### src/rtl/matmul_controller_if.sv
// Control bundle between the 3x3 matmul sequencer and its datapath.
// The master modport is the controller; the slave modport is the datapath
// and display logic, which drive the index/done flags and STEP back.
interface matmul_controller_if;
   // Datapath -> controller
   logic START;
   logic i_notEQ3;
   logic j_notEQ3;
   logic k_notEQ3;
   logic Done_Flag;
   logic STEP;
   // Controller -> datapath
   logic sel_i;
   logic sel_j;
   logic sel_k;
   logic sel_sum;
   logic ld_i;
   logic ld_j;
   logic ld_k;
   logic ld_sum;
   logic ld_out;
   logic Count_En;
   logic Show_DATA;
   logic NEW_OUTPUT;
   logic busy;
   logic done;

   modport master (
      input  START, i_notEQ3, j_notEQ3, k_notEQ3, Done_Flag, STEP,
      output sel_i, sel_j, sel_k, sel_sum,
      output ld_i, ld_j, ld_k, ld_sum, ld_out,
      output Count_En, Show_DATA, NEW_OUTPUT, busy, done
   );

   modport slave (
      output START, i_notEQ3, j_notEQ3, k_notEQ3, Done_Flag, STEP,
      input  sel_i, sel_j, sel_k, sel_sum,
      input  ld_i, ld_j, ld_k, ld_sum, ld_out,
      input  Count_En, Show_DATA, NEW_OUTPUT, busy, done
   );
endinterface

### src/rtl/matmul_controller.sv
// Moore sequencer for a 3x3 matrix multiply: walks i/j/k loops, accumulates
// each dot product, stores it into C, then hands off to the result display.
// Optional macro MMC_STEP_EN: display NEW_OUTPUT pulses follow rising edges
// of STEP instead of the HOLD_CYCLES hold counter.
// All outputs are decoded from the state register (plus the hold counter or
// STEP edge for NEW_OUTPUT), so reset forces every output low immediately.
module matmul_controller #(
   parameter int unsigned HOLD_CYCLES = 1  // 1..255
) (
   input  logic                       CLK,
   input  logic                       RST,         // async, active-low
   matmul_controller_if.master        bus,
   output logic [3:0]                 dbg_state_o
);

   typedef enum logic [3:0] {
      S_IDLE   = 4'd0,
      S_INIT_I = 4'd1,
      S_INIT_J = 4'd2,
      S_CLR    = 4'd3,
      S_RD     = 4'd4,
      S_ACC    = 4'd5,
      S_STORE  = 4'd6,
      S_INC_J  = 4'd7,
      S_CHK_J  = 4'd8,
      S_INC_I  = 4'd9,
      S_CHK_I  = 4'd10,
      S_SHOW   = 4'd11,
      S_DUMP   = 4'd12,
      S_DONE   = 4'd13
   } state_t;

   state_t state_q, state_d;

   assign dbg_state_o = state_q;

   // State register
   always_ff @(posedge CLK or negedge RST) begin
      if (!RST) state_q <= S_IDLE;
      else      state_q <= state_d;
   end

   // Next-state logic and state-decoded outputs
   always_comb begin
      state_d       = state_q;
      bus.sel_i     = 1'b0;
      bus.sel_j     = 1'b0;
      bus.sel_k     = 1'b0;
      bus.sel_sum   = 1'b0;
      bus.ld_i      = 1'b0;
      bus.ld_j      = 1'b0;
      bus.ld_k      = 1'b0;
      bus.ld_sum    = 1'b0;
      bus.ld_out    = 1'b0;
      bus.Count_En  = 1'b0;
      bus.Show_DATA = 1'b0;
      bus.done      = 1'b0;
      bus.busy      = 1'b1;
      case (state_q)
         S_IDLE: begin
            bus.busy = 1'b0;
            if (bus.START) state_d = S_INIT_I;
         end
         S_INIT_I: begin
            bus.ld_i = 1'b1;
            state_d  = S_INIT_J;
         end
         S_INIT_J: begin
            bus.ld_j = 1'b1;
            state_d  = S_CLR;
         end
         S_CLR: begin
            bus.ld_k   = 1'b1;
            bus.ld_sum = 1'b1;
            state_d    = S_RD;
         end
         // One idle cycle lets the synchronous ROM present A[i][k] and B[k][j]
         S_RD: begin
            state_d = bus.k_notEQ3 ? S_ACC : S_STORE;
         end
         S_ACC: begin
            bus.ld_sum  = 1'b1;
            bus.sel_sum = 1'b1;
            bus.ld_k    = 1'b1;
            bus.sel_k   = 1'b1;
            state_d     = S_RD;
         end
         S_STORE: begin
            bus.ld_out = 1'b1;
            state_d    = S_INC_J;
         end
         S_INC_J: begin
            bus.ld_j  = 1'b1;
            bus.sel_j = 1'b1;
            state_d   = S_CHK_J;
         end
         // Flag is checked one cycle after the increment so it reflects the new j
         S_CHK_J: begin
            state_d = bus.j_notEQ3 ? S_CLR : S_INC_I;
         end
         S_INC_I: begin
            bus.ld_i  = 1'b1;
            bus.sel_i = 1'b1;
            state_d   = S_CHK_I;
         end
         S_CHK_I: begin
            state_d = bus.i_notEQ3 ? S_INIT_J : S_SHOW;
         end
         S_SHOW: begin
            bus.Show_DATA = 1'b1;
            bus.Count_En  = 1'b1;
            state_d       = S_DUMP;
         end
         S_DUMP: begin
            bus.Count_En = 1'b1;
            if (bus.Done_Flag) state_d = S_DONE;
         end
         S_DONE: begin
            bus.done = 1'b1;
            state_d  = S_IDLE;
         end
         default: begin
            bus.busy = 1'b0;
            state_d  = S_IDLE;
         end
      endcase
   end

`ifdef MMC_STEP_EN
   logic       step_q;
   logic [7:0] unused_hold_cycles;

   assign unused_hold_cycles = 8'(HOLD_CYCLES);

   // Previous STEP value for rising-edge detection
   always_ff @(posedge CLK or negedge RST) begin
      if (!RST) step_q <= 1'b0;
      else      step_q <= bus.STEP;
   end

   // One display pulse per STEP rising edge while dumping
   always_comb begin
      bus.NEW_OUTPUT = (state_q == S_DUMP) && bus.STEP && !step_q;
   end
`else
   localparam logic [7:0] HOLD_LAST = 8'(HOLD_CYCLES - 1);

   logic [7:0] hold_q, hold_d;
   logic       unused_step;

   assign unused_step = bus.STEP;

   // Hold counter register
   always_ff @(posedge CLK or negedge RST) begin
      if (!RST) hold_q <= 8'd0;
      else      hold_q <= hold_d;
   end

   // Counter sits at zero outside DUMP so the first DUMP cycle always pulses
   always_comb begin
      hold_d = 8'd0;
      if (state_q == S_DUMP) begin
         hold_d = (hold_q == HOLD_LAST) ? 8'd0 : hold_q + 8'd1;
      end
   end

   // Pulse on DUMP entry and every HOLD_CYCLES cycles after
   always_comb begin
      bus.NEW_OUTPUT = (state_q == S_DUMP) && (hold_q == 8'd0);
   end
`endif

endmodule

### src/flat_wrapper.sv
// flat-port wrapper written by rule: the top's interface ports become plain ports
module matmul_controller_flat 
#(
   parameter int unsigned HOLD_CYCLES = 1           
)
  (CLK, RST, dbg_state_o, bus_START, bus_i_notEQ3, bus_j_notEQ3, bus_k_notEQ3, bus_Done_Flag, bus_STEP, bus_sel_i, bus_sel_j, bus_sel_k, bus_sel_sum, bus_ld_i, bus_ld_j, bus_ld_k, bus_ld_sum, bus_ld_out, bus_Count_En, bus_Show_DATA, bus_NEW_OUTPUT, bus_busy, bus_done);
  matmul_controller_if bus_i ();
  input  logic CLK;
  input  logic RST;
  output logic [3:0] dbg_state_o;
  input wire logic [$bits(bus_i.START)-1:0] bus_START;
  input wire logic [$bits(bus_i.i_notEQ3)-1:0] bus_i_notEQ3;
  input wire logic [$bits(bus_i.j_notEQ3)-1:0] bus_j_notEQ3;
  input wire logic [$bits(bus_i.k_notEQ3)-1:0] bus_k_notEQ3;
  input wire logic [$bits(bus_i.Done_Flag)-1:0] bus_Done_Flag;
  input wire logic [$bits(bus_i.STEP)-1:0] bus_STEP;
  output wire logic [$bits(bus_i.sel_i)-1:0] bus_sel_i;
  output wire logic [$bits(bus_i.sel_j)-1:0] bus_sel_j;
  output wire logic [$bits(bus_i.sel_k)-1:0] bus_sel_k;
  output wire logic [$bits(bus_i.sel_sum)-1:0] bus_sel_sum;
  output wire logic [$bits(bus_i.ld_i)-1:0] bus_ld_i;
  output wire logic [$bits(bus_i.ld_j)-1:0] bus_ld_j;
  output wire logic [$bits(bus_i.ld_k)-1:0] bus_ld_k;
  output wire logic [$bits(bus_i.ld_sum)-1:0] bus_ld_sum;
  output wire logic [$bits(bus_i.ld_out)-1:0] bus_ld_out;
  output wire logic [$bits(bus_i.Count_En)-1:0] bus_Count_En;
  output wire logic [$bits(bus_i.Show_DATA)-1:0] bus_Show_DATA;
  output wire logic [$bits(bus_i.NEW_OUTPUT)-1:0] bus_NEW_OUTPUT;
  output wire logic [$bits(bus_i.busy)-1:0] bus_busy;
  output wire logic [$bits(bus_i.done)-1:0] bus_done;
  assign bus_i.START = bus_START;
  assign bus_i.i_notEQ3 = bus_i_notEQ3;
  assign bus_i.j_notEQ3 = bus_j_notEQ3;
  assign bus_i.k_notEQ3 = bus_k_notEQ3;
  assign bus_i.Done_Flag = bus_Done_Flag;
  assign bus_i.STEP = bus_STEP;
  assign bus_sel_i = bus_i.sel_i;
  assign bus_sel_j = bus_i.sel_j;
  assign bus_sel_k = bus_i.sel_k;
  assign bus_sel_sum = bus_i.sel_sum;
  assign bus_ld_i = bus_i.ld_i;
  assign bus_ld_j = bus_i.ld_j;
  assign bus_ld_k = bus_i.ld_k;
  assign bus_ld_sum = bus_i.ld_sum;
  assign bus_ld_out = bus_i.ld_out;
  assign bus_Count_En = bus_i.Count_En;
  assign bus_Show_DATA = bus_i.Show_DATA;
  assign bus_NEW_OUTPUT = bus_i.NEW_OUTPUT;
  assign bus_busy = bus_i.busy;
  assign bus_done = bus_i.done;
  matmul_controller #(.HOLD_CYCLES(HOLD_CYCLES)) u_core (.CLK(CLK), .RST(RST), .bus(bus_i), .dbg_state_o(dbg_state_o));
endmodule
### config.mk
export PLATFORM = asap7
export DESIGN_NAME = matmul_controller_flat
export DESIGN_NICKNAME = d
export VERILOG_FILES = /design/src/rtl/matmul_controller_if.sv /design/src/rtl/matmul_controller.sv /design/src/flat_wrapper.sv
export SDC_FILE = /design/constraint.sdc
export NUM_CORES = 1
export LEC_CHECK = 0
export BUFFER_PORTS_ARGS = -buffer_cell BUFx4_ASAP7_75t_R
export CORE_MARGIN = 1.5
export CORE_UTILIZATION = 56
export CORNER = WC
export DETAILED_ROUTE_END_ITERATION = 8
export PLACE_DENSITY = 0.95
export SYNTH_ARGS = -nofsm -noshare
export SYNTH_HDL_FRONTEND = slang
export SYNTH_SLANG_ARGS = --single-unit
### constraint.sdc
# times in ps, capacitances in fF
create_clock -name CLK -period 790 [get_ports CLK]
set_clock_uncertainty 10 [all_clocks]
set_input_delay 158 -clock CLK [delete_from_list [all_inputs] [get_ports CLK]]
set_output_delay 158 -clock CLK [all_outputs]
set_load 2 [all_outputs]
# Word-level counts from Yosys, hierarchy flattened
# Index checks and enable logic that the tools add are counted.
op_classes:
  muxes: 19
  n_reduce_logical: 9
  n_addsub: 1
  n_div: 0
  shift: 0
  n_eq_ne: 15
  n_lt_le_gt_ge: 0
  n_bitwise: 0
  mul: 0
op_table:
  columns: ["cell", "n"]
  rows:
  - ["$pmux W4 S12", 1]
  - ["$eq A4 B4 Y1 const B", 6]
  - ["$eq A4 B3 Y1 const B", 4]
  - ["$mux W4", 4]
  - ["$mux W8", 2]
  - ["$reduce_or A13 Y1", 1]
  - ["$mux W1", 11]
  - ["$add A8 B1 Y8 const B", 1]
  - ["$eq A4 B2 Y1 const B", 2]
  - ["$logic_not A8 Y1", 1]
  - ["$reduce_or A2 Y1", 4]
  - ["$eq A4 B1 Y1 const B", 1]
  - ["$logic_not A4 Y1", 1]
  - ["$ne A2 B2 Y1 const B", 2]
  - ["$mux W2", 1]
  - ["$reduce_and A2 Y1", 1]
  - ["$logic_and A1 B1 Y1", 1]
word_totals:
  register_bits: 12
  n_memories: 0
  romBits: 0
  inputBits: 8
  ramBits: 0
  output_inout_bits: 18
  latch_bits: 0
  elab_cells: 46

# Logic depth before layout (Yosys ltp)
# Gate-level depths: netlist of run 1.
logic_depth:
  ltp_word: 3
  depth_mapped: 5
  depth_no_buf: 4

# Least setup slack after synthesis of run 1
# No wires, ideal clock.
synth_timing:
  path_kind: "register to output"
  start: "register u_core.state_q[2] (netlist: u_core.dbg_state_o[2])"
  end: "output port bus_NEW_OUTPUT"
  stages_incl_launch_ff: 6
  path_buffers: 1
  arrival_time_ps: 312.7
  slack_ps: 309.3
  required_time_ps: 622.0
  cell_sequence: "DFFASRHQNx1 INVx3 AND2x2 AND3x1 BUFx3 AND3x1"
synth_between:
  elab_chain_cells: 2
synth_rtl:
  columns: ["item", "line", "text"]
  rows:
  - ["from (decl)", "matmul_controller.sv:33", "state_t state_q, state_d;"]
  - ["from (signal assigned)", "matmul_controller.sv:40", "else state_q <= state_d;"]
  - ["$eq A4 B4 Y1", "matmul_controller.sv:169", "bus.NEW_OUTPUT = (state_q == S_DUMP) && (hold_q == 8'd0);"]
  - ["$logic_and A1 B1 Y1", "matmul_controller.sv:169", null]
  - ["to (decl)", "flat_wrapper.sv:28", "output wire logic [$bits(bus_i.NEW_OUTPUT)-1:0] bus_NEW_OUTPUT;"]
# Every way passes these cells.

# Worst setup path in the final report of run 1
# Same ends and word-level chain as after synthesis.

==> results.txt, run 1 <==
CTS H-Tree Depth = 1
Min Hold Slack = 85.5 ps
most area-consuming cells after synthesis = DFFASRHQNx1 (39%), AND3x1 (13%), BUFx2 (5.0%), AND2x2 (4.5%), OA211x2 (4.0%)
Post-Layout Cell Count = 153
Final setup viols = 0
reg2reg end = u_core.hold_q[3]
Starting Density = 59.6%
asr flop ratio synth = 100%
Clk pwr share = 14.7%
r2r worst-path depth = 4
setup_tns = 0 ps
Lkg Pwr = 192 nW
Comb power frac = 56.7%
post-synthesis cell type count = 26
outcome = finished, final reports clean
top sig layer = M5
share of post-route cells with drive strength above 1 = 41.3%
Max-Slew Margin vs Limit = 40.6%
fraction of the yosys area taken by sequential cells = 39.0%
placed instance count = 149
# resized after CTS = 0
vias in the first global route = 875
Inserted Clock Buffers = 3
die width = 7.57 um
DRC Markers = 0
Routed Antenna Nets = 0
Synth top area share = 39.0%
Cell Area, Placed = 14.9 sq um
routed vias = 949
Avg WL per Cell = 1.63 um
Diodes inserted = 0
worst setup path endpoint = bus_NEW_OUTPUT
via/cell ratio = 6.20
syn_area_per_cell = 0.128 sq um
# hold bufs at CTS = 0
switching power = 30.9 uW
DRT M2 WL = 84 um
CTS root buf = BUFx2
row count = 16
Int Pwr = 44.1 uW
Synth Flop Type = DFFASRHQNx1
GRT Util Overall = 5.58%
Final Hold Viols = 0
worst hold-check path type = in2async
first-pass GRT wire length = 395 um
gr ovfl total = 0
mapped cell area = 11.7 sq um
R2R Setup Slk = 345 ps
die area = 57.2 sq um
#FFs+latches synth = 12
Placer Congestion = 0.492
CTS clk-pin slew, worst paths = 35 ps
power density cells = 4930 nW/um^2
Port Buffers = 24
fin. max-slew vios = 0
Clock Tree Buf Depth = 2
drt total wl = 249 um
clock latency at the later pin of the worst-skew pair = 61 ps
Cells after Synth = 91
Seq. cell area = 4.55 sq um
Net Sw Frac = 41.1%
Final Critical Period = 672 ps
Final Instance Area = 15.3 sq um
CTS sink count = 12
Top Ports = 26
Max FO, Critical Path = 15
Synth warnings = 1
sequential share of power = 28.6%
CP arrival = 504 ps
wire length on M3 = 122 um
Critical Path RT = 622 ps
RSZ-0062 raised after global routing = no
area occupied by multi-input gates = 6.08 sq um
Initial DRT Pass Iterations = 2
die height = 7.57 um
Critical Path Source = u_core.dbg_state_o[2]
final net count = 130
Final period util = 85.0%
M4 wire len = 24 um
Setup CP Type = reg2out
Setup WS pre-CTS = 198 ps
Synth area leader = DFFASRHQNx1
worst setup margin = 118 ps
largest net degree at the start of global routing = 16
crit end category = primary output
worst-margin pin slew = 190 ps
Worst VDD drop = 1.79 mV
RR Startpoint = u_core.dbg_state_o[2]
Achievable Freq = 1490 MHz
TritonCTS clock tree = built
Core Box Area = 19.6 sq um
1st-iter DRT viols = 18
Max Cap Viol = 0
post-CTS setup buffers = 0
dpl hpwl = 191 um
Startpoint Class = register
filler cell count = 106
P&R area growth vs syn = 30.7%
worst max-delay path: stages, from the launching register on:
cell         delay, ps
DFFASRHQNx1        166
INVx3               49
AND2x2              46
AND3x1              83
AND3x1              55
BUFx4               38
power groups by stage:
stage          logic [mW]  clock network [mW]  registers, mW
2_1_floorplan      0.0367                   0         0.0153
3_3_place_gp       0.0422                   0         0.0214
3_5_place_dp       0.0428                   0         0.0216
4_1_cts            0.0428              0.0112         0.0213
5_1_grt            0.0443              0.0119         0.0219
6_report           0.0427              0.0110         0.0216
layout by cell type (no fill, tap or decap), drive strengths merged, types with 4 or more instances in the layout:
master and instances:
BUF 28, AND3 17, DFFASRHQN 12, TIEHI 12, INV 7, AND2 7
OR3 5, NOR2 4, OR2 4, NAND2 4, OA211 4
kinds of logic after synthesis:
family | count (synthesis) | share of synthesized area [%]
adder cells (fa/ha/maj) | 1 | 1.12
buffers and inverters | 16 | 8.61
other | 1 | 0.375
XOR/XNOR | 2 | 2.75
AO/OA/AOI/OAI | 13 | 12.4
AND/OR/NAND/NOR | 46 | 35.8
flip-flops | 12 | 39.0
flip-flops by register name, summed over array words and instances (netlist names):
signal,flops
u_core.dbg_state_o,4
u_core.hold_q,8
worst min-delay path by stage:
stage          cells after the start  slack, ps                    end
2_1_floorplan                      2         93       u_core.hold_q[4]
3_3_place_gp                       2         97       u_core.hold_q[4]
3_5_place_dp                       2        100       u_core.hold_q[4]
4_1_cts                            1         85       u_core.hold_q[7]
5_1_grt                            1         80  u_core.dbg_state_o[1]
6_report                           1         85       u_core.hold_q[7]
routing by layer:
layer,up-vias,global-route usage (%)
M1,357,-
M3,63,10.4
M5,0,3.91
M6,0,0
M4,20,2.42
M7,-,0
M2,509,10.8
cell usage after synthesis, types with 2 or more instances:
master and number:
DFFASRHQNx1 12, OA21x2 2, AND4x1 2, NAND2x1 4, OR3x1 5, OA211x2 4
NOR2x1 4, XOR2x2 2, OR2x2 4, AND3x1 17, BUFx2 8, AO21x1 2
AND2x2 6, INVx1 6, OAI21x1 2
per-stage QoR:
stage               power (mW)  utilization (%)
finish                  0.0753             77.9
global route            0.0781             77.9
CTS                     0.0753             77.9
detailed placement      0.0644             75.9
global placement        0.0636             75.9
floorplan               0.0520                -
area by class of cell:
cell class / count / area share [%]
Timing Repair Buffer: 24 / 16.0
Sequential cell: 12 / 29.8
Tie cell: 12 / 3.44
Inverter: 7 / 2.20
Clock buffer: 4 / 2.58
Tap cell: 32 / 6.11
Multi-Input combinational cell: 62 / 39.8
Power figures use the tool's default switching activity.
==> run 2: changes to the inputs <==
--- a/config.mk
+++ b/config.mk
@@ -7,10 +7,10 @@
 export LEC_CHECK = 0
 export BUFFER_PORTS_ARGS = -buffer_cell BUFx4_ASAP7_75t_R
 export CORE_MARGIN = 1.5
-export CORE_UTILIZATION = 56
+export CORE_UTILIZATION = 52
 export CORNER = WC
 export DETAILED_ROUTE_END_ITERATION = 8
-export PLACE_DENSITY = 0.95
+export PLACE_DENSITY = 0.9
 export SYNTH_ARGS = -nofsm -noshare
 export SYNTH_HDL_FRONTEND = slang
 export SYNTH_SLANG_ARGS = --single-unit
==> constraint.sdc (replaced) <==
# times in ps, capacitances in fF
create_clock -name CLK -period 770 [get_ports CLK]
set_clock_uncertainty 10 [all_clocks]
set_input_delay 154 -clock CLK [delete_from_list [all_inputs] [get_ports CLK]]
set_output_delay 154 -clock CLK [all_outputs]
set_load 2 [all_outputs]
==> results.txt, run 2 (synthesis results as in run 1) <==
outcome = finished, final reports clean (unchanged)
M4 wire len = 20 um (was 24 um)
DRT M2 WL = 75 um (was 84 um)
CTS root buf = BUFx2 (unchanged)
post-CTS setup buffers = 0 (unchanged)
vias in the first global route = 840 (was 875)
Top Ports = 26 (unchanged)
Min Hold Slack = 81.9 ps (was 85.5 ps)
TritonCTS clock tree = built (unchanged)
Final Critical Period = 660 ps
die height = 7.74 um (was 7.57 um)
routed vias = 919 (was 949)
final net count = 130 (unchanged)
first-pass GRT wire length = 363 um (was 395 um)
Critical Path RT = 606 ps (was 622 ps)
gr ovfl total = 0 (unchanged)
dpl hpwl = 180 um (was 191 um)
Placer Congestion = 0.483 (was 0.492)
die width = 7.74 um (was 7.57 um)
via/cell ratio = 5.93 (was 6.20)
share of post-route cells with drive strength above 1 = 41.3% (unchanged)
CTS H-Tree Depth = 1 (unchanged)
Lkg Pwr = 192 nW (unchanged)
worst-margin pin slew = 187 ps (was 190 ps)
fin. max-slew vios = 0 (unchanged)
Initial DRT Pass Iterations = 2 (unchanged)
Achievable Freq = 1510 MHz
most common cell after layout, fill and taps aside = BUFx4 (unchanged)
max FFs per register = 8 (unchanged)
setup_tns = 0 ps (unchanged)
row count = 17 (was 16)
Final Instance Area = 15.3 sq um (about the same)
# resized after CTS = 0 (unchanged)
Final Hold Viols = 0 (unchanged)
1st-iter DRT viols = 41 (was 18)
RSZ-0062 raised after global routing = no (unchanged)
most frequent cells in the layout = BUFx4 (24), AND3x1 (17), DFFASRHQNx1 (12), TIEHIx1 (12) (unchanged)
die area = 59.9 sq um (was 57.2 sq um)
Setup CP Type = reg2out (unchanged)
Clock Tree Buf Depth = 2 (unchanged)
Starting Density = 54.2% (was 59.6%)
Cell Area, Placed = 14.9 sq um (about the same)
GRT Util Overall = 4.74% (was 5.58%)
Worst VDD drop = 2.02 mV (was 1.79 mV)
Inserted Clock Buffers = 3 (unchanged)
wire length on M3 = 120 um (was 122 um)
Final period util = 85.7%
Final setup viols = 0 (unchanged)
CTS sink count = 12 (unchanged)
Max FO, Critical Path = 15 (unchanged)
crit end category = primary output (unchanged)
CTS clk-pin slew, worst paths = 35 ps (about the same)
top sig layer = M5 (unchanged)
CP arrival = 496 ps (was 504 ps)
Avg WL per Cell = 1.49 um (was 1.63 um)
Routed Antenna Nets = 0 (unchanged)
largest net degree at the start of global routing = 16 (unchanged)
P&R area growth vs syn = 31.2% (was 30.7%)
Max Cap Viol = 0 (unchanged)
Setup WS pre-CTS = 185 ps (was 198 ps)
Port Buffers = 24 (unchanged)
Max-Slew Margin vs Limit = 41.7% (was 40.6%)
worst setup margin = 110 ps (was 118 ps)
Core Box Area = 21.6 sq um (was 19.6 sq um)
DRC Markers = 0 (unchanged)
Diodes inserted = 0 (unchanged)
worst hold-check path type = in2async (unchanged)
clock latency at the later pin of the worst-skew pair = 60 ps (was 61 ps)
Top reg by flops = u_core.hold_q (unchanged)
power density cells = 5010 nW/um^2 (was 4930 nW/um^2)
Startpoint Class = register (unchanged)
# hold bufs at CTS = 0 (unchanged)
drt total wl = 231 um (was 249 um)
-- run 2: per-stage QoR --
step	total power, mW	cells	util (%)
3_5_place_dp	0.0661	151	69.2
2_1_floorplan	0.0533	102	-
5_1_grt	0.0796	155	71.1
3_3_place_gp	0.0652	151	69.2
4_1_cts	0.0770	155	71.1
6_report	0.0767	155	71.1
-- run 2: worst max-delay path, stage by stage, from the launching register on --
cell	delay, ps
DFFASRHQNx1	165
INVx3	49
AND2x2	45
AND3x1	81
AND3x1	53
BUFx4	37
-- run 2: metal layers --
layer / vias up / GRT usage, %
M6: 0 / 0
M1: 357 / -
M7: - / 0
M2: 480 / 9.29
M4: 19 / 1.40
M3: 63 / 9.71
M5: 0 / 2.70
-- run 2: path summary, 6_finish.rpt --
check	from	end	slack (ps)	cells past startpoint
setup / recovery	u_core.dbg_state_o[2]	bus_NEW_OUTPUT	110	5
max in group asynchronous	RST	u_core.hold_q[3]	647	1
min in group CLK	u_core.hold_q[6]	u_core.hold_q[6]	98	2
hold / removal	RST	u_core.dbg_state_o[2]	82	1
hold reg to reg	u_core.hold_q[6]	u_core.hold_q[6]	98	2
setup reg to reg	u_core.dbg_state_o[2]	u_core.hold_q[3]	329	4
-- run 2: power by group --
group | internal, mW | switching (mW)
logic | 0.0255 | 0.0179
clock network | 0.00651 | 0.00467
registers | 0.0132 | 0.00872
total | 0.0453 | 0.0312
-- run 2: cell type report --
type	count	area, sq um
clock buffers	4	0.394
fillers	125	6.24
inverters	7	0.335
multi-input cells	62	6.08
flip-flops and latches	12	4.55
well taps	34	0.991
tie cells	12	0.525
repair buffers	24	2.45
==> run 3: changes to the inputs <==
--- a/config.mk
+++ b/config.mk
@@ -6,11 +6,13 @@
 export NUM_CORES = 1
 export LEC_CHECK = 0
 export BUFFER_PORTS_ARGS = -buffer_cell BUFx4_ASAP7_75t_R
+export CELL_PAD_IN_SITES_DETAIL_PLACEMENT = 2
+export CELL_PAD_IN_SITES_GLOBAL_PLACEMENT = 2
 export CORE_MARGIN = 1.5
-export CORE_UTILIZATION = 52
+export CORE_UTILIZATION = 32
 export CORNER = WC
 export DETAILED_ROUTE_END_ITERATION = 8
-export PLACE_DENSITY = 0.9
+export PLACE_DENSITY = 0.89
 export SYNTH_ARGS = -nofsm -noshare
 export SYNTH_HDL_FRONTEND = slang
 export SYNTH_SLANG_ARGS = --single-unit
==> results.txt, run 3 (synthesis results as in run 1) <==
outcome = finished, final reports clean (unchanged)
placed instance count = 160 (was 151)
worst hold-check path type = in2async (unchanged)
final net count = 131 (was 130)
Lkg Pwr = 190 nW (was 192 nW)
DRT M2 WL = 98 um (was 75 um)
Diodes inserted = 0 (unchanged)
RSZ-0062 raised after global routing = no (unchanged)
Top Ports = 26 (unchanged)
# hold bufs at CTS = 0 (unchanged)
wire length on M3 = 155 um (was 120 um)
critical-path cell list = INVx3, AND2x2, AND3x1, AND3x1, BUFx4 (unchanged)
P&R area growth vs syn = 32.3% (was 31.2%)
Inserted Clock Buffers = 3 (unchanged)
Critical Path Source = u_core.dbg_state_o[2] (unchanged)
# resized after CTS = 0 (unchanged)
DRC Markers = 0 (unchanged)
slowest CP cell = DFFASRHQNx1 (unchanged)
gr ovfl total = 0 (unchanged)
Critical Path RT = 606 ps (about the same)
via/cell ratio = 5.74 (was 5.93)
largest net degree at the start of global routing = 16 (unchanged)
post-CTS setup buffers = 0 (unchanged)
Max Cap Viol = 0 (unchanged)
die width = 9.04 um (was 7.74 um)
Final period util = 85.7% (about the same)
Cell Area, Placed = 15.2 sq um (was 14.9 sq um)
CTS clk-pin slew, worst paths = 32 ps (was 35 ps)
top sig layer = M5 (unchanged)
CTS sink count = 12 (unchanged)
dpl hpwl = 226 um (was 180 um)
crit end category = primary output (unchanged)
Final setup viols = 0 (unchanged)
Startpoint Class = register (unchanged)
Achievable Freq = 1510 MHz (about the same)
Placer Congestion = 0.468 (was 0.483)
1st-iter DRT viols = 12 (was 41)
worst setup margin = 110 ps (about the same)
drt total wl = 284 um (was 231 um)
Final Critical Period = 660 ps (about the same)
CTS H-Tree Depth = 1 (unchanged)
RR Startpoint = u_core.dbg_state_o[2] (unchanged)
most frequent CP cell = AND3x1 (unchanged)
most frequent cells in the layout = BUFx4 (24), AND3x1 (17), DFFASRHQNx1 (12), TIEHIx1 (12) (unchanged)
GRT Util Overall = 4.54% (was 4.74%)
Core Box Area = 34.0 sq um (was 21.6 sq um)
setup_tns = 0 ps (unchanged)
Post-Layout Cell Count = 163 (was 155)
Final Instance Area = 15.5 sq um (was 15.3 sq um)
routed vias = 935 (was 919)
Worst VDD drop = 0.903 mV (was 2.02 mV)
clock latency at the later pin of the worst-skew pair = 59 ps (was 60 ps)
power density cells = 4790 nW/um^2 (was 5010 nW/um^2)
Setup CP Type = reg2out (unchanged)
Avg WL per Cell = 1.74 um (was 1.49 um)
die area = 81.7 sq um (was 59.9 sq um)
Max FO, Critical Path = 15 (unchanged)
Final Hold Viols = 0 (unchanged)
Initial DRT Pass Iterations = 3 (was 2)
Starting Density = 34.4% (was 54.2%)
Top reg by flops = u_core.hold_q (unchanged)
worst-margin pin slew = 186 ps (was 187 ps)
Setup WS pre-CTS = 178 ps (was 185 ps)
fin. max-slew vios = 0 (unchanged)
CP max stage delay = 165 ps (about the same)
TritonCTS clock tree = built (unchanged)
most common cell after layout, fill and taps aside = BUFx4 (unchanged)
row count = 21 (was 17)
first-pass GRT wire length = 458 um (was 363 um)
max FFs per register = 8 (unchanged)
M4 wire len = 16 um (was 20 um)
die height = 9.04 um (was 7.74 um)
CP arrival = 496 ps (about the same)
Port Buffers = 24 (unchanged)
Max-Slew Margin vs Limit = 41.7% (about the same)
share of post-route cells with drive strength above 1 = 41.3% (unchanged)
CTS root buf = BUFx2 (unchanged)
vias in the first global route = 936 (was 840)
Routed Antenna Nets = 0 (unchanged)
total power = 74.0 uW (was 76.7 uW)
Clock Tree Buf Depth = 2 (unchanged)
==> run 3: final timing paths <==
check / end / slack [ps] / cells past startpoint
min: u_core.dbg_state_o[2] / 84 / 1
min in group CLK: u_core.hold_q[4] / 101 / 2
min reg2reg: u_core.hold_q[4] / 101 / 2
max reg2reg: u_core.hold_q[5] / 328 / 4
max in group asynchronous: u_core.hold_q[1] / 645 / 1
max: bus_NEW_OUTPUT / 110 / 5
==> run 3: cell type report <==
| type | instances | area (sq um) |
|---|---|---|
| fillers | 232 | 18.5 |
| repair buffers | 25 | 2.52 |
| inverters | 7 | 0.335 |
| tie cells | 12 | 0.525 |
| flip-flops and latches | 12 | 4.55 |
| multi-input cells | 62 | 6.08 |
| clock buffers | 3 | 0.219 |
| well taps | 42 | 1.22 |
==> run 3: report_power, final <==
part           internal [mW]  total (mW)  switching, mW
Combinational         0.0258      0.0456         0.0197
Clock                0.00312     0.00745        0.00432
Sequential            0.0132      0.0210        0.00771
==> run 3: stage by stage <==
stage	utilization [%]	hold WS [ps]
finish	45.5	84.0
global route	45.5	80.0
global placement	44.8	98.1
floorplan	-	92.7
detailed placement	44.8	100
CTS	45.5	84.3
==> run 3: per-layer routing <==
layer  up-vias  global-route usage [%]
M5           0                    2.31
M3          42                    9.79
M2         514                    8.70
M1         358                       -
M4          21                    1.29
M7           -                       0
M6           0                       0
==> run 3: critical path: cells and delay by family, from the launching register on <==
family / cells / cell delay [ps]
and+or+nand+nor: 3 / 181
DFF: 1 / 165
buffers and inverters: 2 / 87
